[src/rtl/uart_pkg.sv]
// Definitions shared by the UART transmit and receive paths.
package uart_pkg;

    localparam int unsigned UART_SAAT_VARS = 5208;
    localparam int unsigned UART_VERI_BIT  = 8;

    typedef enum logic [1:0] {
        BOSTA = 2'd0,
        START = 2'd1,
        VERI  = 2'd2,
        DUR   = 2'd3
    } uart_durum_e;

endpackage

[src/rtl/uart_fifo.sv]
// Synchronous first-word-fall-through FIFO; veri_o holds the head whenever bos is low.
module uart_fifo #(
    parameter int GENISLIK = 8,
    parameter int DERINLIK = 4
) (
    input  logic                clk_i,
    input  logic                rst_i,
    input  logic                push,
    input  logic [GENISLIK-1:0] veri_i,
    input  logic                pop,
    output logic [GENISLIK-1:0] veri_o,
    output logic                dolu,
    output logic                bos
);
    localparam int AW = $clog2(DERINLIK);

    logic [GENISLIK-1:0] mem_q [DERINLIK];
    logic [AW-1:0]       yaz_q;
    logic [AW-1:0]       oku_q;
    logic [AW:0]         say_q;
    logic [AW:0]         say_d;
    logic                push_ok;
    logic                pop_ok;

    // Full/empty come from the pre-edge count, so a full FIFO refuses a push
    // even when a pop happens in the same cycle.
    assign dolu    = (say_q == (AW+1)'(DERINLIK));
    assign bos     = (say_q == '0);
    assign push_ok = push && !dolu;
    assign pop_ok  = pop && !bos;
    assign veri_o  = mem_q[oku_q];

    always_comb begin
        say_d = say_q;
        case ({push_ok, pop_ok})
            2'b10:   say_d = say_q + (AW+1)'(1);
            2'b01:   say_d = say_q - (AW+1)'(1);
            default: say_d = say_q;
        endcase
    end

    always_ff @(posedge clk_i or posedge rst_i) begin
        if (rst_i) begin
            yaz_q <= '0;
            oku_q <= '0;
            say_q <= '0;
        end else begin
            if (push_ok) begin
                yaz_q <= yaz_q + AW'(1);
            end
            if (pop_ok) begin
                oku_q <= oku_q + AW'(1);
            end
            say_q <= say_d;
        end
    end

    always_ff @(posedge clk_i) begin
        if (push_ok) begin
            mem_q[yaz_q] <= veri_i;
        end
    end

endmodule

[src/rtl/uart_verici.sv]
// UART 8N1 transmitter: valid/ready byte input, small FIFO, LSB-first frames
// on a registered TX line that idles high.
module uart_verici
    import uart_pkg::*;
#(
    parameter int unsigned UART_SAAT     = UART_SAAT_VARS,
    parameter int          FIFO_DERINLIK = 4
) (
    input  logic       clk_g,
    input  logic       rst_g,
    input  logic [7:0] gon_veri,
    input  logic       gon_gecerli,
    output logic       gon_hazir,
    output logic       TX,
    output logic       mesgul
);
    uart_durum_e              durum_q;
    uart_durum_e              durum_d;
    logic [31:0]              sayac_q;
    logic [31:0]              sayac_d;
    logic [2:0]               indis_q;
    logic [2:0]               indis_d;
    logic [UART_VERI_BIT-1:0] kaydir_q;
    logic                     tx_q;
    logic                     tx_d;
    logic                     mesgul_q;
    logic                     mesgul_d;
    logic                     fifo_dolu;
    logic                     fifo_bos;
    logic [UART_VERI_BIT-1:0] fifo_bas;
    logic                     push_ok;
    logic                     pop;
    logic                     yukle;
    logic                     kaydir;
    logic                     bit_son;

    assign gon_hazir = !fifo_dolu;
    assign push_ok   = gon_gecerli && !fifo_dolu;
    assign bit_son   = (sayac_q == UART_SAAT);
    assign TX        = tx_q;
    assign mesgul    = mesgul_q;

    uart_fifo #(
        .GENISLIK(UART_VERI_BIT),
        .DERINLIK(FIFO_DERINLIK)
    ) u_fifo (
        .clk_i (clk_g),
        .rst_i (rst_g),
        .push  (gon_gecerli),
        .veri_i(gon_veri),
        .pop   (pop),
        .veri_o(fifo_bas),
        .dolu  (fifo_dolu),
        .bos   (fifo_bos)
    );

    always_comb begin
        durum_d = durum_q;
        sayac_d = '0;
        indis_d = indis_q;
        tx_d    = tx_q;
        pop     = 1'b0;
        yukle   = 1'b0;
        kaydir  = 1'b0;
        if (durum_q != BOSTA) begin
            sayac_d = bit_son ? 32'd0 : sayac_q + 32'd1;
        end
        case (durum_q)
            BOSTA: begin
                tx_d = 1'b1;
                if (!fifo_bos) begin
                    pop     = 1'b1;
                    yukle   = 1'b1;
                    durum_d = START;
                    tx_d    = 1'b0;
                end
            end
            START: begin
                if (bit_son) begin
                    durum_d = VERI;
                    indis_d = 3'd0;
                    tx_d    = kaydir_q[0];
                end
            end
            VERI: begin
                if (bit_son) begin
                    if (indis_q == 3'(UART_VERI_BIT - 1)) begin
                        durum_d = DUR;
                        tx_d    = 1'b1;
                    end else begin
                        // Next data bit is bit 1 of the current shift value.
                        kaydir  = 1'b1;
                        indis_d = indis_q + 3'd1;
                        tx_d    = kaydir_q[1];
                    end
                end
            end
            DUR: begin
                if (bit_son) begin
                    if (!fifo_bos) begin
                        pop     = 1'b1;
                        yukle   = 1'b1;
                        durum_d = START;
                        tx_d    = 1'b0;
                    end else begin
                        durum_d = BOSTA;
                        tx_d    = 1'b1;
                    end
                end
            end
            default: begin
                durum_d = BOSTA;
                tx_d    = 1'b1;
            end
        endcase
        // Every pop leaves the FSM busy, so FIFO occupancy after the edge only
        // matters when nothing is popped.
        mesgul_d = (durum_d != BOSTA) || push_ok || !fifo_bos;
    end

    always_ff @(posedge clk_g or posedge rst_g) begin
        if (rst_g) begin
            durum_q  <= BOSTA;
            sayac_q  <= '0;
            indis_q  <= '0;
            tx_q     <= 1'b1;
            mesgul_q <= 1'b0;
        end else begin
            durum_q  <= durum_d;
            sayac_q  <= sayac_d;
            indis_q  <= indis_d;
            tx_q     <= tx_d;
            mesgul_q <= mesgul_d;
        end
    end

    always_ff @(posedge clk_g) begin
        if (yukle) begin
            kaydir_q <= fifo_bas;
        end else if (kaydir) begin
            kaydir_q <= {1'b0, kaydir_q[UART_VERI_BIT-1:1]};
        end
    end

endmodule

[config.mk]
export PLATFORM = ihp-sg13g2
export DESIGN_NAME = uart_verici
export DESIGN_NICKNAME = d
export VERILOG_FILES = /design/src/rtl/uart_pkg.sv /design/src/rtl/uart_fifo.sv /design/src/rtl/uart_verici.sv
export SDC_FILE = /design/constraint.sdc
export NUM_CORES = 1
export LEC_CHECK = 0
export BUFFER_PORTS_ARGS = -buffer_cell sg13g2_buf_2
export CAP_MARGIN = 20
export CORE_MARGIN = 24
export CORE_UTILIZATION = 54
export DETAILED_ROUTE_END_ITERATION = 7
export GPL_TIMING_DRIVEN = 0
export PLACE_DENSITY_LB_ADDON = 0.08
export SLEW_MARGIN = 20
export SYNTH_ARGS = -nofsm -noshare
export SYNTH_HDL_FRONTEND = slang
export SYNTH_SLANG_ARGS = --single-unit
[constraint.sdc]
create_clock -name clk_g -period 1.4 [get_ports clk_g]
set_input_delay 0 -clock clk_g [delete_from_list [all_inputs] [get_ports clk_g]]
set_output_delay 0 -clock clk_g [all_outputs]
set_load 0.01 [all_outputs]
==> results of run 1 <==
## power breakdown
group          internal (mW)  total, mW  switching, mW
combinational          0.568      0.861          0.293
sequential              4.03       4.26          0.222
clock                  0.883       1.52          0.635
## path summary, 6_finish.rpt
path | end | slack (ps) | cells after the start
hold reg to reg | kaydir_q[7] | 290 | 2
setup / recovery | indis_q[1] | -150 | 10
min in group clk_g | u_fifo.mem_q[0][3] | 240 | 3
hold / removal | sayac_q[7] | 30 | 3
setup reg to reg | indis_q[1] | -150 | 10
max in group asynchronous | sayac_q[30] | 540 | 6
## final cells by class
class / instances / area (um2) / share of cell area (%)
sequential: 86 / 4240 / 45.2
multi-input combinational: 243 / 3180 / 33.9
timing repair buffer: 85 / 924 / 9.83
clock buffer: 17 / 392 / 4.17
tie: 40 / 290 / 3.09
buffer: 13 / 212 / 2.26
inverter: 18 / 98.0 / 1.04
clock inverter: 10 / 54.4 / 0.579
## synth_stat cells (all sizes together), types with 5 or more instances
library cell / count / share of area, %
a21oi: 5 / 0.59
and2: 5 / 0.59
and4: 9 / 1.7
buf: 15 / 2.8
dfrbpq: 86 / 55
inv: 18 / 1.3
mux2: 44 / 10
mux4: 8 / 4.0
nand2: 19 / 1.9
nand2b: 9 / 1.1
nand3: 17 / 2.0
nand4: 5 / 0.71
nor2: 42 / 4.0
nor3: 6 / 1.0
nor4: 5 / 0.85
o21ai: 9 / 1.1
xnor2: 23 / 4.4
xor2: 14 / 2.7
## kinds of logic (layout without fill, tap and decap cells)
kind of cell    after synthesis  after routing  share of synthesized area (%)
other cells                   1             40                         0.0949
compound gates               22             22                           2.99
flops                        86             86                           55.1
xor+xnor                     37             37                           7.03
mux                          52             52                           14.4
buf+inv                      33            143                           4.13
simple gates                132            132                           16.2
## worst reg2reg max path: cells and delay by family, from the launching register on
kind,cells,stage delay [ps]
compound gates,1,70
simple gates,5,790
flops,1,200
buf+inv,4,360
## stage by stage
stage,cell area (um2),std cells
2_1_floorplan,7930,402
3_3_place_gp,8050,415
3_5_place_dp,8180,433
4_1_cts,9130,493
5_1_grt,9390,512
6_report,9390,512
## flip-flops by register name, summed over array words and instances, names as in the netlist
register and flops:
indis_q 3, mesgul 1, sayac_q 32, u_fifo.mem_q 32, u_fifo.oku_q 2, u_fifo.say_q 3, TX 1, kaydir_q 8
u_fifo.yaz_q 2, durum_q 2
## routing by layer
layer   vias up  part of all wire, %
Metal5        -                    0
Metal4        0                  4.3
Metal3       77                   38
Metal2     1371                   58
Metal1     1591                    -
## timing repair
action,in CTS,in global routing
gates resized for setup,36,14
hold buffers,9,0
pin swaps,18,10
setup endpoints to repair,46,63
endpoints found under the hold margin,33,0
setup buffers,25,20
==> results.py, run 1 <==
metrics = {
    "die": {
        "core_um2": 13400,
        "taps": 0,
        "start_util_pct": 56.9,
        "num_rows": 30,
        "io_pins": 14,
        "dieArea_um2": 27900,
        "die_w_um": 167,
        "die-height_um": 167,
    },
    "placement": {
        "gp_congestion": 0.458,
        "dp_slack_ps": -355,
        "numPortBuffers": 13,
        "dp_hpwl_mm": 8.26,
    },
    "global_route": {
        "groute.layer.metal3.usage_pct": 8.46,
        "grt.busiest_layer": "Metal2",
        "grt_overflow": 0,
        "grt_util_metal4_pct": 0.127,
        "antenna_found_initial": 0,
        "track_usage_pct": 6.08,
        "grt_pass1_wl_mm": 19.7,
        "grt_pass1_vias": 3048,
        "use_metal2_pct": 16.7,
        "grt_max_degree": 17,
    },
    "yosys": {
        "syn-cell-area_um2": 7640,
        "ys_ff_latch": 86,
        "yosysUniqueCellTypes": 35,
        "ys_warn_count": 1,
        "yosysSeqAreaShare_pct": 55.1,
        "synth_flop_cell": "dfrbpq_1",
        "postSynthCellCount": 363,
        "avgSynthCellArea_um2": 21.1,
    },
    "finish": {
        "final_common_cell": "dfrbpq_1",
        "diodes": 0,
        "area_growth_pct": 22.9,
        "fin_util_pct": 69.9,
        "final_cell_mix": "69 x dfrbpq_1, 48 x buf_1, 44 x mux2_1, 40 x nor2_1, 40 x tiehi",
        "fin_nets": 515,
        "fill_cells": 599,
        "drive_gt1_share_pct": 18.0,
    },
    "routing": {
        "metal2Wirelength_mm": 7.10,
        "wire_per_inst_um": 24.0,
        "wl_metal3_mm": 4.66,
        "dr_wl_metal4_um": 525,
        "ant_nets": 0,
        "wirelength_mm": 12.3,
        "dr.pass1.iters": 4,
        "via_per_inst": 5.94,
        "drc_errors": 0,
        "route.vias.total": 3039,
        "drt_iter0_drc": 208,
    },
    "timing": {
        "layout_worst_path_cycle_share_pct": 111,
        "setup_viol": 23,
        "final_max_slew_viol_count": 0,
        "rsz0062_at_grt": "true",
        "fmax_ghz": 0.645,
        "worst_slew_pin_slew_ps": 355,
        "whs_ps": 31.1,
        "finalHoldViolCount": 0,
        "relSlewSlack_pct": 85.8,
        "min_period_ps": 1550,
        "drv_fanout": 1,
        "skew_ps": 3.69,
        "fin_setup_tns_ps": -1640,
        "fin_ws_ps": -150,
    },
    "cts": {
        "clk_path_buf_depth": 2,
        "cts_buffers": 17,
        "worstSkewPairLatency_ps": 330,
        "clk_pin_slew_ps": 30,
        "htree_levels": 4,
        "cts-root-buf": "buf_4",
        "cts_tree": "built",
        "cts_num_sinks": 86,
    },
    "run_status": {
        "status": "finished with violations",
        "violations": "max-fanout violations, negative setup slack",
    },
    "critical_path": {
        "worstPathRequired_ps": 1600,
        "worst_path_most_repeated_cell": "buf_16",
        "crit_buf_inv": 4,
        "r2r_start": "sayac_q[25]",
        "critPathLaunch": "sayac_q[25]",
        "critPathSlowestCell": "and4_1",
        "critical_path_class": "flip-flop to flip-flop",
        "startpoint_type": "flip-flop",
        "crit_arrival_ps": 1750,
        "crit_fanout": 4,
        "end_kind": "flip-flop",
        "worstPathCellList": "or4_1, nor4_2, and4_1, buf_8, buf_16, buf_16, nand4_1, buf_2, nor3_1, a221oi_1",
        "path_delay_family": "simple AND/OR/NAND/NOR gates",
        "cpPeakStageDelay_ps": 230,
    },
    "pwr": {
        "leakagePower_nw": 320,
        "power_mw": 6.63,
        "powerDensity_nw_per_um2": 706,
        "vdd_drop_max_mv": 7.57,
    },
    "job": {
        "max_cap_viol_count": 0,
    },
    "worst_hold_path": {
        "hp-class": "input pin to asynchronous set/reset pin",
    },
}
(Power assumes the default switching activity.)
==> run 2: changes to the inputs <==
--- a/config.mk
+++ b/config.mk
@@ -5,6 +5,7 @@
 export SDC_FILE = /design/constraint.sdc
 export NUM_CORES = 1
 export LEC_CHECK = 0
+export ABC_AREA = 1
 export BUFFER_PORTS_ARGS = -buffer_cell sg13g2_buf_2
 export CAP_MARGIN = 20
 export CORE_MARGIN = 24
==> run 2 against run 1 <==
  * The flow still finishes with violations (max-fanout violations, negative setup slack)
  * Synthesized cell count grew 30%
  * Critical endpoint is now sayac_q[30]
  * Cell area shrank 2.1%
  * Non-clock buffer count grew 12
  * Clock skew increased by 3.8 ps
  * Critical path type unchanged
  * First-iteration DRC count rose by 27%
  * Via count rose by 22%
  * Highest routed layer unchanged
==> results.py, run 2 <==
metrics = {
    "finish": {
        "fin_nets": 638,
        "area_growth_pct": 24.7,
        "final_cell_mix": "78 x dfrbpq_1, 72 x buf_1, 72 x inv_1, 66 x nand2_1, 51 x o21ai_1",
        "diodes": 0,
        "top_regs": "sayac_q x32, u_fifo.mem_q x32, kaydir_q x8",
        "drive_gt1_share_pct": 16.4,
        "final_common_cell": "dfrbpq_1",
        "fin_cells": 635,
    },
    "cts": {
        "cts_num_sinks": 86,
        "cts_buffers": 17,
        "worstSkewPairLatency_ps": 340,
        "cts-root-buf": "buf_4",
        "clk_pin_slew_ps": 40,
        "clk_path_buf_depth": 2,
        "htree_levels": 4,
        "cts_tree": "built",
    },
    "die": {
        "taps": 0,
        "die-height_um": 165,
        "start_util_pct": 55.8,
        "io_pins": 14,
        "num_rows": 30,
        "core_um2": 13200,
        "dieArea_um2": 27200,
        "die_w_um": 165,
    },
    "timing": {
        "drv_fanout": 1,
        "rsz0062_at_grt": "true",
        "layout_worst_path_cycle_share_pct": 146,
        "finalHoldViolCount": 0,
        "min_period_ps": 2040,
        "final_max_slew_viol_count": 0,
        "fin_ws_ps": -643,
        "relSlewSlack_pct": 90.6,
        "worst_slew_pin_slew_ps": 236,
        "fmax_ghz": 0.490,
        "skew_ps": 7.54,
        "setup_viol": 32,
    },
    "routing": {
        "wl_metal3_mm": 5.15,
        "highest_layer": "Metal4",
        "ant_nets": 0,
        "wire_per_inst_um": 22.4,
        "drt_iter0_drc": 265,
        "route.vias.total": 3695,
        "dr.pass1.iters": 4,
        "dr_wl_metal4_mm": 1.05,
        "wirelength_mm": 14.3,
        "via_per_inst": 5.82,
        "drc_errors": 0,
        "metal2Wirelength_mm": 8.06,
    },
    "yosys": {
        "ys_top_cells_by_count": "86 x dfrbpq_1, 78 x nand2_1, 70 x inv_1",
        "syn-cell-area_um2": 7380,
        "postSynthCellCount": 473,
        "synth_comb_area_leader": "simple AND/OR/NAND/NOR gates",
        "synthXorXnorAreaFrac_pct": 1.38,
        "yosys.area_share.simple_pct": 22.7,
        "synth_flop_cell": "dfrbpq_1",
        "ys_warn_count": 1,
        "yosys.area.top_type_share_pct": 57.1,
        "synthMuxAreaShare_pct": 0.492,
        "synth_compound_area_share_pct": 11.6,
        "yosysUniqueCellTypes": 27,
        "synth.most_common_cell": "dfrbpq_1",
        "synth.area.top_cells": "dfrbpq_1 57%, nand2_1 7.7%, o21ai_1 6.3%, inv_1 5.2%, nor2_1 5.1%",
        "yosysSeqAreaShare_pct": 57.1,
        "yosys.area.top_type": "dfrbpq_1",
        "avgSynthCellArea_um2": 15.6,
        "ys_ff_latch": 86,
    },
    "pwr": {
        "vdd_drop_max_mv": 9.76,
        "p_sw_share_pct": 19.6,
        "p_switching_mw": 1.25,
        "p_seq_share_pct": 65.0,
        "pwr-share-clk_pct": 23.9,
        "internal-power_mw": 5.15,
        "powerDensity_nw_per_um2": 696,
        "comb_power_share_pct": 11.2,
        "leakagePower_nw": 307,
        "power_mw": 6.40,
    },
    "critical_path": {
        "critical_path_class": "flip-flop to flip-flop",
        "worstPathRequired_ps": 1620,
        "end_kind": "flip-flop",
        "startpoint_type": "flip-flop",
        "reg2reg_slack_ps": -640,
        "crit_arrival_ps": 2260,
        "crit_fanout": 7,
    },
    "global_route": {
        "grt_max_degree": 17,
        "grt_pass1_wl_mm": 23.3,
        "grt_pass1_vias": 3704,
        "track_usage_pct": 7.57,
        "grt_overflow": 0,
        "antenna_found_initial": 0,
    },
    "placement": {
        "dp_cells": 546,
        "numPortBuffers": 13,
        "gp_congestion": 0.443,
        "dp_hpwl_mm": 9.48,
    },
    "run_status": {
        "violations": "max-fanout violations, negative setup slack",
        "status": "finished with violations",
    },
    "job": {
        "max_cap_viol_count": 0,
    },
    "worst_hold_path": {
        "hp-class": "input pin to asynchronous set/reset pin",
    },
}
## run 2: changes by cell type after synthesis, moves of 23 or more
| cell | change |
|---|---|
| nor3_1 | +30 |
| inv_1 | +52 |
| mux2_1 | -42 |
| o21ai_1 | +42 |
| a21oi_1 | +23 |
| nand2_1 | +60 |
## run 2: worst max-delay path, cell delays in order (launching register included)
cell	delay (ps)
dfrbpq_2	200
nand2_2	70
nor2b_2	70
nand4_1	90
buf_2	100
nor3_2	90
nand4_1	160
nor3_2	120
nand4_1	140
buf_2	130
nor3_2	110
nand4_1	120
buf_4	110
nor3_2	90
buf_8	110
nand2_2	60
buf_2	90
nand2_2	30
nor2_2	30
## run 2: worst paths after layout
| path | cells after the start | from | endpoint |
|---|---|---|---|
| worst max-delay path | 18 | sayac_q[0] | sayac_q[30] |
| worst min-delay path | 4 | rst_g | sayac_q[31] |
| worst min register to register | 2 | indis_q[1] | indis_q[1] |
| worst max register to register | 18 | sayac_q[0] | sayac_q[30] |
| max in group asynchronous | 4 | rst_g | TX |
| min in group clk_g | 4 | gon_veri[2] | u_fifo.mem_q[3][2] |
## run 2: power by group through the flow
stage	Clock (mW)	Combinational, mW	Sequential [mW]
after floorplan	0	0.487	4.13
after global placement	0	0.616	4.18
after detailed placement	0	0.668	4.19
after CTS	1.54	0.706	4.15
after global routing	1.66	0.824	4.19
final	1.53	0.715	4.16
## run 2: timing repair
| item | CTS | global route |
|---|---|---|
| setup buffers | 74 | 21 |
| gates resized for setup | 34 | 25 |
| endpoints found under the hold margin | 35 | 0 |
| setup endpoints to repair | 67 | 68 |
| hold buffers | 9 | 0 |
| pin swaps | 18 | 16 |
## run 2: metal layers
layer / vias to the layer above / global-route usage (%)
Metal1: 1894 / -
Metal2: 1666 / 21.5
Metal3: 135 / 9.80
Metal4: 0 / 0.422
Metal5: - / 0
## run 2: cells by family (layout without fill, tap and decap cells)
| family | count (synthesis) | count (layout) |
|---|---|---|
| other | 1 | 40 |
| xor gates and xnor gates | 7 | 7 |
| and+or+nand+nor | 202 | 202 |
| DFF | 86 | 86 |
| muxes | 2 | 2 |
| buffers and inverters | 85 | 208 |
| AOI/OAI and AO/OA | 90 | 90 |
## run 2: area by class of cell
| cell class | instances | area [um2] |
|---|---|---|
| Multi-Input combinational cell | 301 | 2850 |
| Clock inverter | 10 | 54.4 |
| Timing Repair Buffer | 100 | 904 |
| Sequential cell | 86 | 4230 |
| Fill cell | 624 | 4030 |
| Tie cell | 40 | 290 |
| Buffer | 10 | 74.4 |
| Clock buffer | 17 | 392 |
| Inverter | 71 | 406 |
## run 2: through the flow
step / setup slack (ps) / TNS, ps / hold slack, ps / util (%) / instance area (um2)
after floorplan: -587 / -5840 / 152 / - / 7670
after global placement: -959 / -17220 / 231 / 58.9 / 7790
after detailed placement: -1060 / -25840 / 234 / 60.1 / 7940
after CTS: -659 / -14860 / 256 / 68.9 / 9110
after global routing: -832 / -18980 / 244 / 69.5 / 9200
final: -643 / -13910 / 268 / 69.5 / 9200
==> run 3: changes to the inputs <==
--- a/config.mk
+++ b/config.mk
@@ -5,14 +5,13 @@
 export SDC_FILE = /design/constraint.sdc
 export NUM_CORES = 1
 export LEC_CHECK = 0
-export ABC_AREA = 1
 export BUFFER_PORTS_ARGS = -buffer_cell sg13g2_buf_2
 export CAP_MARGIN = 20
 export CORE_MARGIN = 24
 export CORE_UTILIZATION = 54
 export DETAILED_ROUTE_END_ITERATION = 7
 export GPL_TIMING_DRIVEN = 0
-export PLACE_DENSITY_LB_ADDON = 0.08
+export PLACE_DENSITY = 0.76
 export SLEW_MARGIN = 20
 export SYNTH_ARGS = -nofsm -noshare
 export SYNTH_HDL_FRONTEND = slang
==> run 3 against run 2 <==
  * The run still ends with max-fanout violations, negative setup slack unresolved
  * Combinational power grew 23%
  * Global-route usage fell by 1.5 points
  * Largest cell class unchanged
  * Power rose by 4.2%
==> results.py, run 3 (synthesis results as in run 1) <==
metrics = {
    "critical_path": {
        "reg2reg_slack_ps": -150,
        "crit_fanout": 6,
        "crit_arrival_ps": 1760,
        "r2r_end": "kaydir_q[2]",
        "critical_path_class": "flip-flop to flip-flop",
        "end_kind": "flip-flop",
        "worst_path_most_repeated_cell": "buf_1",
        "startpoint_type": "flip-flop",
        "critPathSlowestCell": "or4_1",
        "worstPathCellList": "or4_1, nor4_2, and4_2, buf_8, buf_1, a22oi_1, buf_4, buf_1, buf_2, mux2_1",
        "cpPeakStageDelay_ps": 220,
        "r2r_start": "sayac_q[8]",
        "worstPathRequired_ps": 1610,
        "r2r_cells": 10,
        "crit_buf_inv": 5,
        "path_delay_family": "simple AND/OR/NAND/NOR gates",
    },
    "finish": {
        "final_cell_mix": "69 x dfrbpq_1, 49 x buf_1, 44 x mux2_1, 40 x tiehi, 37 x nor2_1",
        "top_regs": "sayac_q x32, u_fifo.mem_q x32, kaydir_q x8",
        "area_growth_pct": 25.5,
        "final_common_cell": "dfrbpq_1",
        "stdcell_area_um2": 9600,
        "fin_cells": 515,
        "drive_gt1_share_pct": 20.8,
        "diodes": 0,
        "fin_nets": 518,
    },
    "routing": {
        "dr.pass1.iters": 4,
        "via_per_inst": 6.11,
        "ant_nets": 0,
        "drt_iter0_drc": 225,
        "dr_wl_metal4_um": 781,
        "wirelength_mm": 13.2,
        "drc_errors": 0,
        "wire_per_inst_um": 25.6,
        "route.vias.total": 3147,
        "wl_metal3_mm": 5.12,
        "metal2Wirelength_mm": 7.26,
        "highest_layer": "Metal4",
    },
    "run_status": {
        "violations": "max-fanout violations, negative setup slack",
        "status": "finished with violations",
    },
    "cts": {
        "clk_path_buf_depth": 2,
        "cts_num_sinks": 86,
        "cts-root-buf": "buf_4",
        "clk_pin_slew_ps": 40,
        "htree_levels": 4,
        "cts_buffers": 17,
        "worstSkewPairLatency_ps": 330,
        "cts_tree": "built",
    },
    "die": {
        "num_rows": 30,
        "io_pins": 14,
        "dieArea_um2": 27900,
        "taps": 0,
        "die_w_um": 167,
        "core_um2": 13400,
        "die-height_um": 167,
        "start_util_pct": 56.9,
    },
    "placement": {
        "dp_cells": 433,
        "post_dp_cell_area_um2": 8180,
        "gp_congestion": 0.459,
        "numPortBuffers": 13,
        "dp_slack_ps": -317,
        "dp_hpwl_mm": 8.31,
    },
    "job": {
        "max_cap_viol_count": 0,
    },
    "timing": {
        "skew_ps": 3.71,
        "drv_fanout": 1,
        "final_max_slew_viol_count": 0,
        "fin_setup_tns_ps": -2400,
        "finalHoldViolCount": 0,
        "fin_ws_ps": -148,
        "rsz0062_at_grt": "true",
        "min_period_ps": 1550,
        "layout_worst_path_cycle_share_pct": 111,
        "worst_slew_pin_slew_ps": 378,
        "relSlewSlack_pct": 84.9,
        "fmax_ghz": 0.646,
        "setup_viol": 35,
    },
    "global_route": {
        "grt_overflow": 0,
        "grt_max_degree": 17,
        "grt_pass1_wl_mm": 20.1,
        "antenna_found_initial": 0,
        "grt_pass1_vias": 3145,
        "track_usage_pct": 6.11,
    },
    "worst_hold_path": {
        "hp-class": "input pin to asynchronous set/reset pin",
    },
    "pwr": {
        "p_sw_share_pct": 17.7,
        "comb_power_share_pct": 13.1,
        "internal-power_mw": 5.49,
        "leakagePower_nw": 322,
        "p_switching_mw": 1.18,
        "p_seq_share_pct": 64.0,
        "pwr-share-clk_pct": 22.9,
        "vdd_drop_max_mv": 6.81,
        "powerDensity_nw_per_um2": 695,
        "power_mw": 6.67,
    },
}
==> run 3: worst max path at each step <==
stage,depth (start not counted),from,to,slack (ps)
floorplan,8,sayac_q[0],sayac_q[31],50
detailed placement,8,sayac_q[11],kaydir_q[0],-320
CTS,10,sayac_q[24],indis_q[2],-80
finish,10,sayac_q[8],kaydir_q[2],-150
global route,10,sayac_q[8],indis_q[1],-270
global placement,7,u_fifo.say_q[0],u_fifo.mem_q[1][5],-130
==> run 3: cell type report <==
class                      count  area (um2)
fill                         536        3850
multi-input combinational    243        3230
clock buffer                  17         392
timing repair buffer          88        1080
clock inverter                10        54.4
inverter                      18        98.0
sequential                    86        4240
buffer                        13         212
tie                           40         290
==> run 3: per-layer routing <==
metal   vias to the layer above  GRT usage (%)
Metal5                        -              0
Metal4                        0         0.0954
Metal3                      104           8.83
Metal2                     1450           16.4
Metal1                     1593              -
==> run 3: repair_timing <==
item | 4_1_cts | 5_1_grt
setup endpoints to repair | 46 | 60
hold buffers | 9 | 0
pin swaps | 16 | 27
endpoints found under the hold margin | 33 | 0
resized for setup | 40 | 34
setup buffers | 19 | 30
==> run 3: power groups by stage <==
stage	clock [mW]	sequential (mW)	combinational, mW
floorplan	0	4.21	0.658
global placement	0	4.27	0.762
detailed placement	0	4.30	0.793
CTS	1.55	4.27	0.820
global route	1.66	4.32	0.961
finish	1.53	4.26	0.876
==> run 3: worst min-delay path, cell delays in order <==
cell and delay, ps:
buf_2 60, inv_1 40, buf_1 140
==> run 3: stage by stage <==
stage | utilization [%] | hold slack [ps]
floorplan | - | 116
global placement | 59.8 | 216
detailed placement | 60.8 | 217
CTS | 67.6 | 41.2
global route | 71.4 | 41.8
finish | 71.4 | 44.3
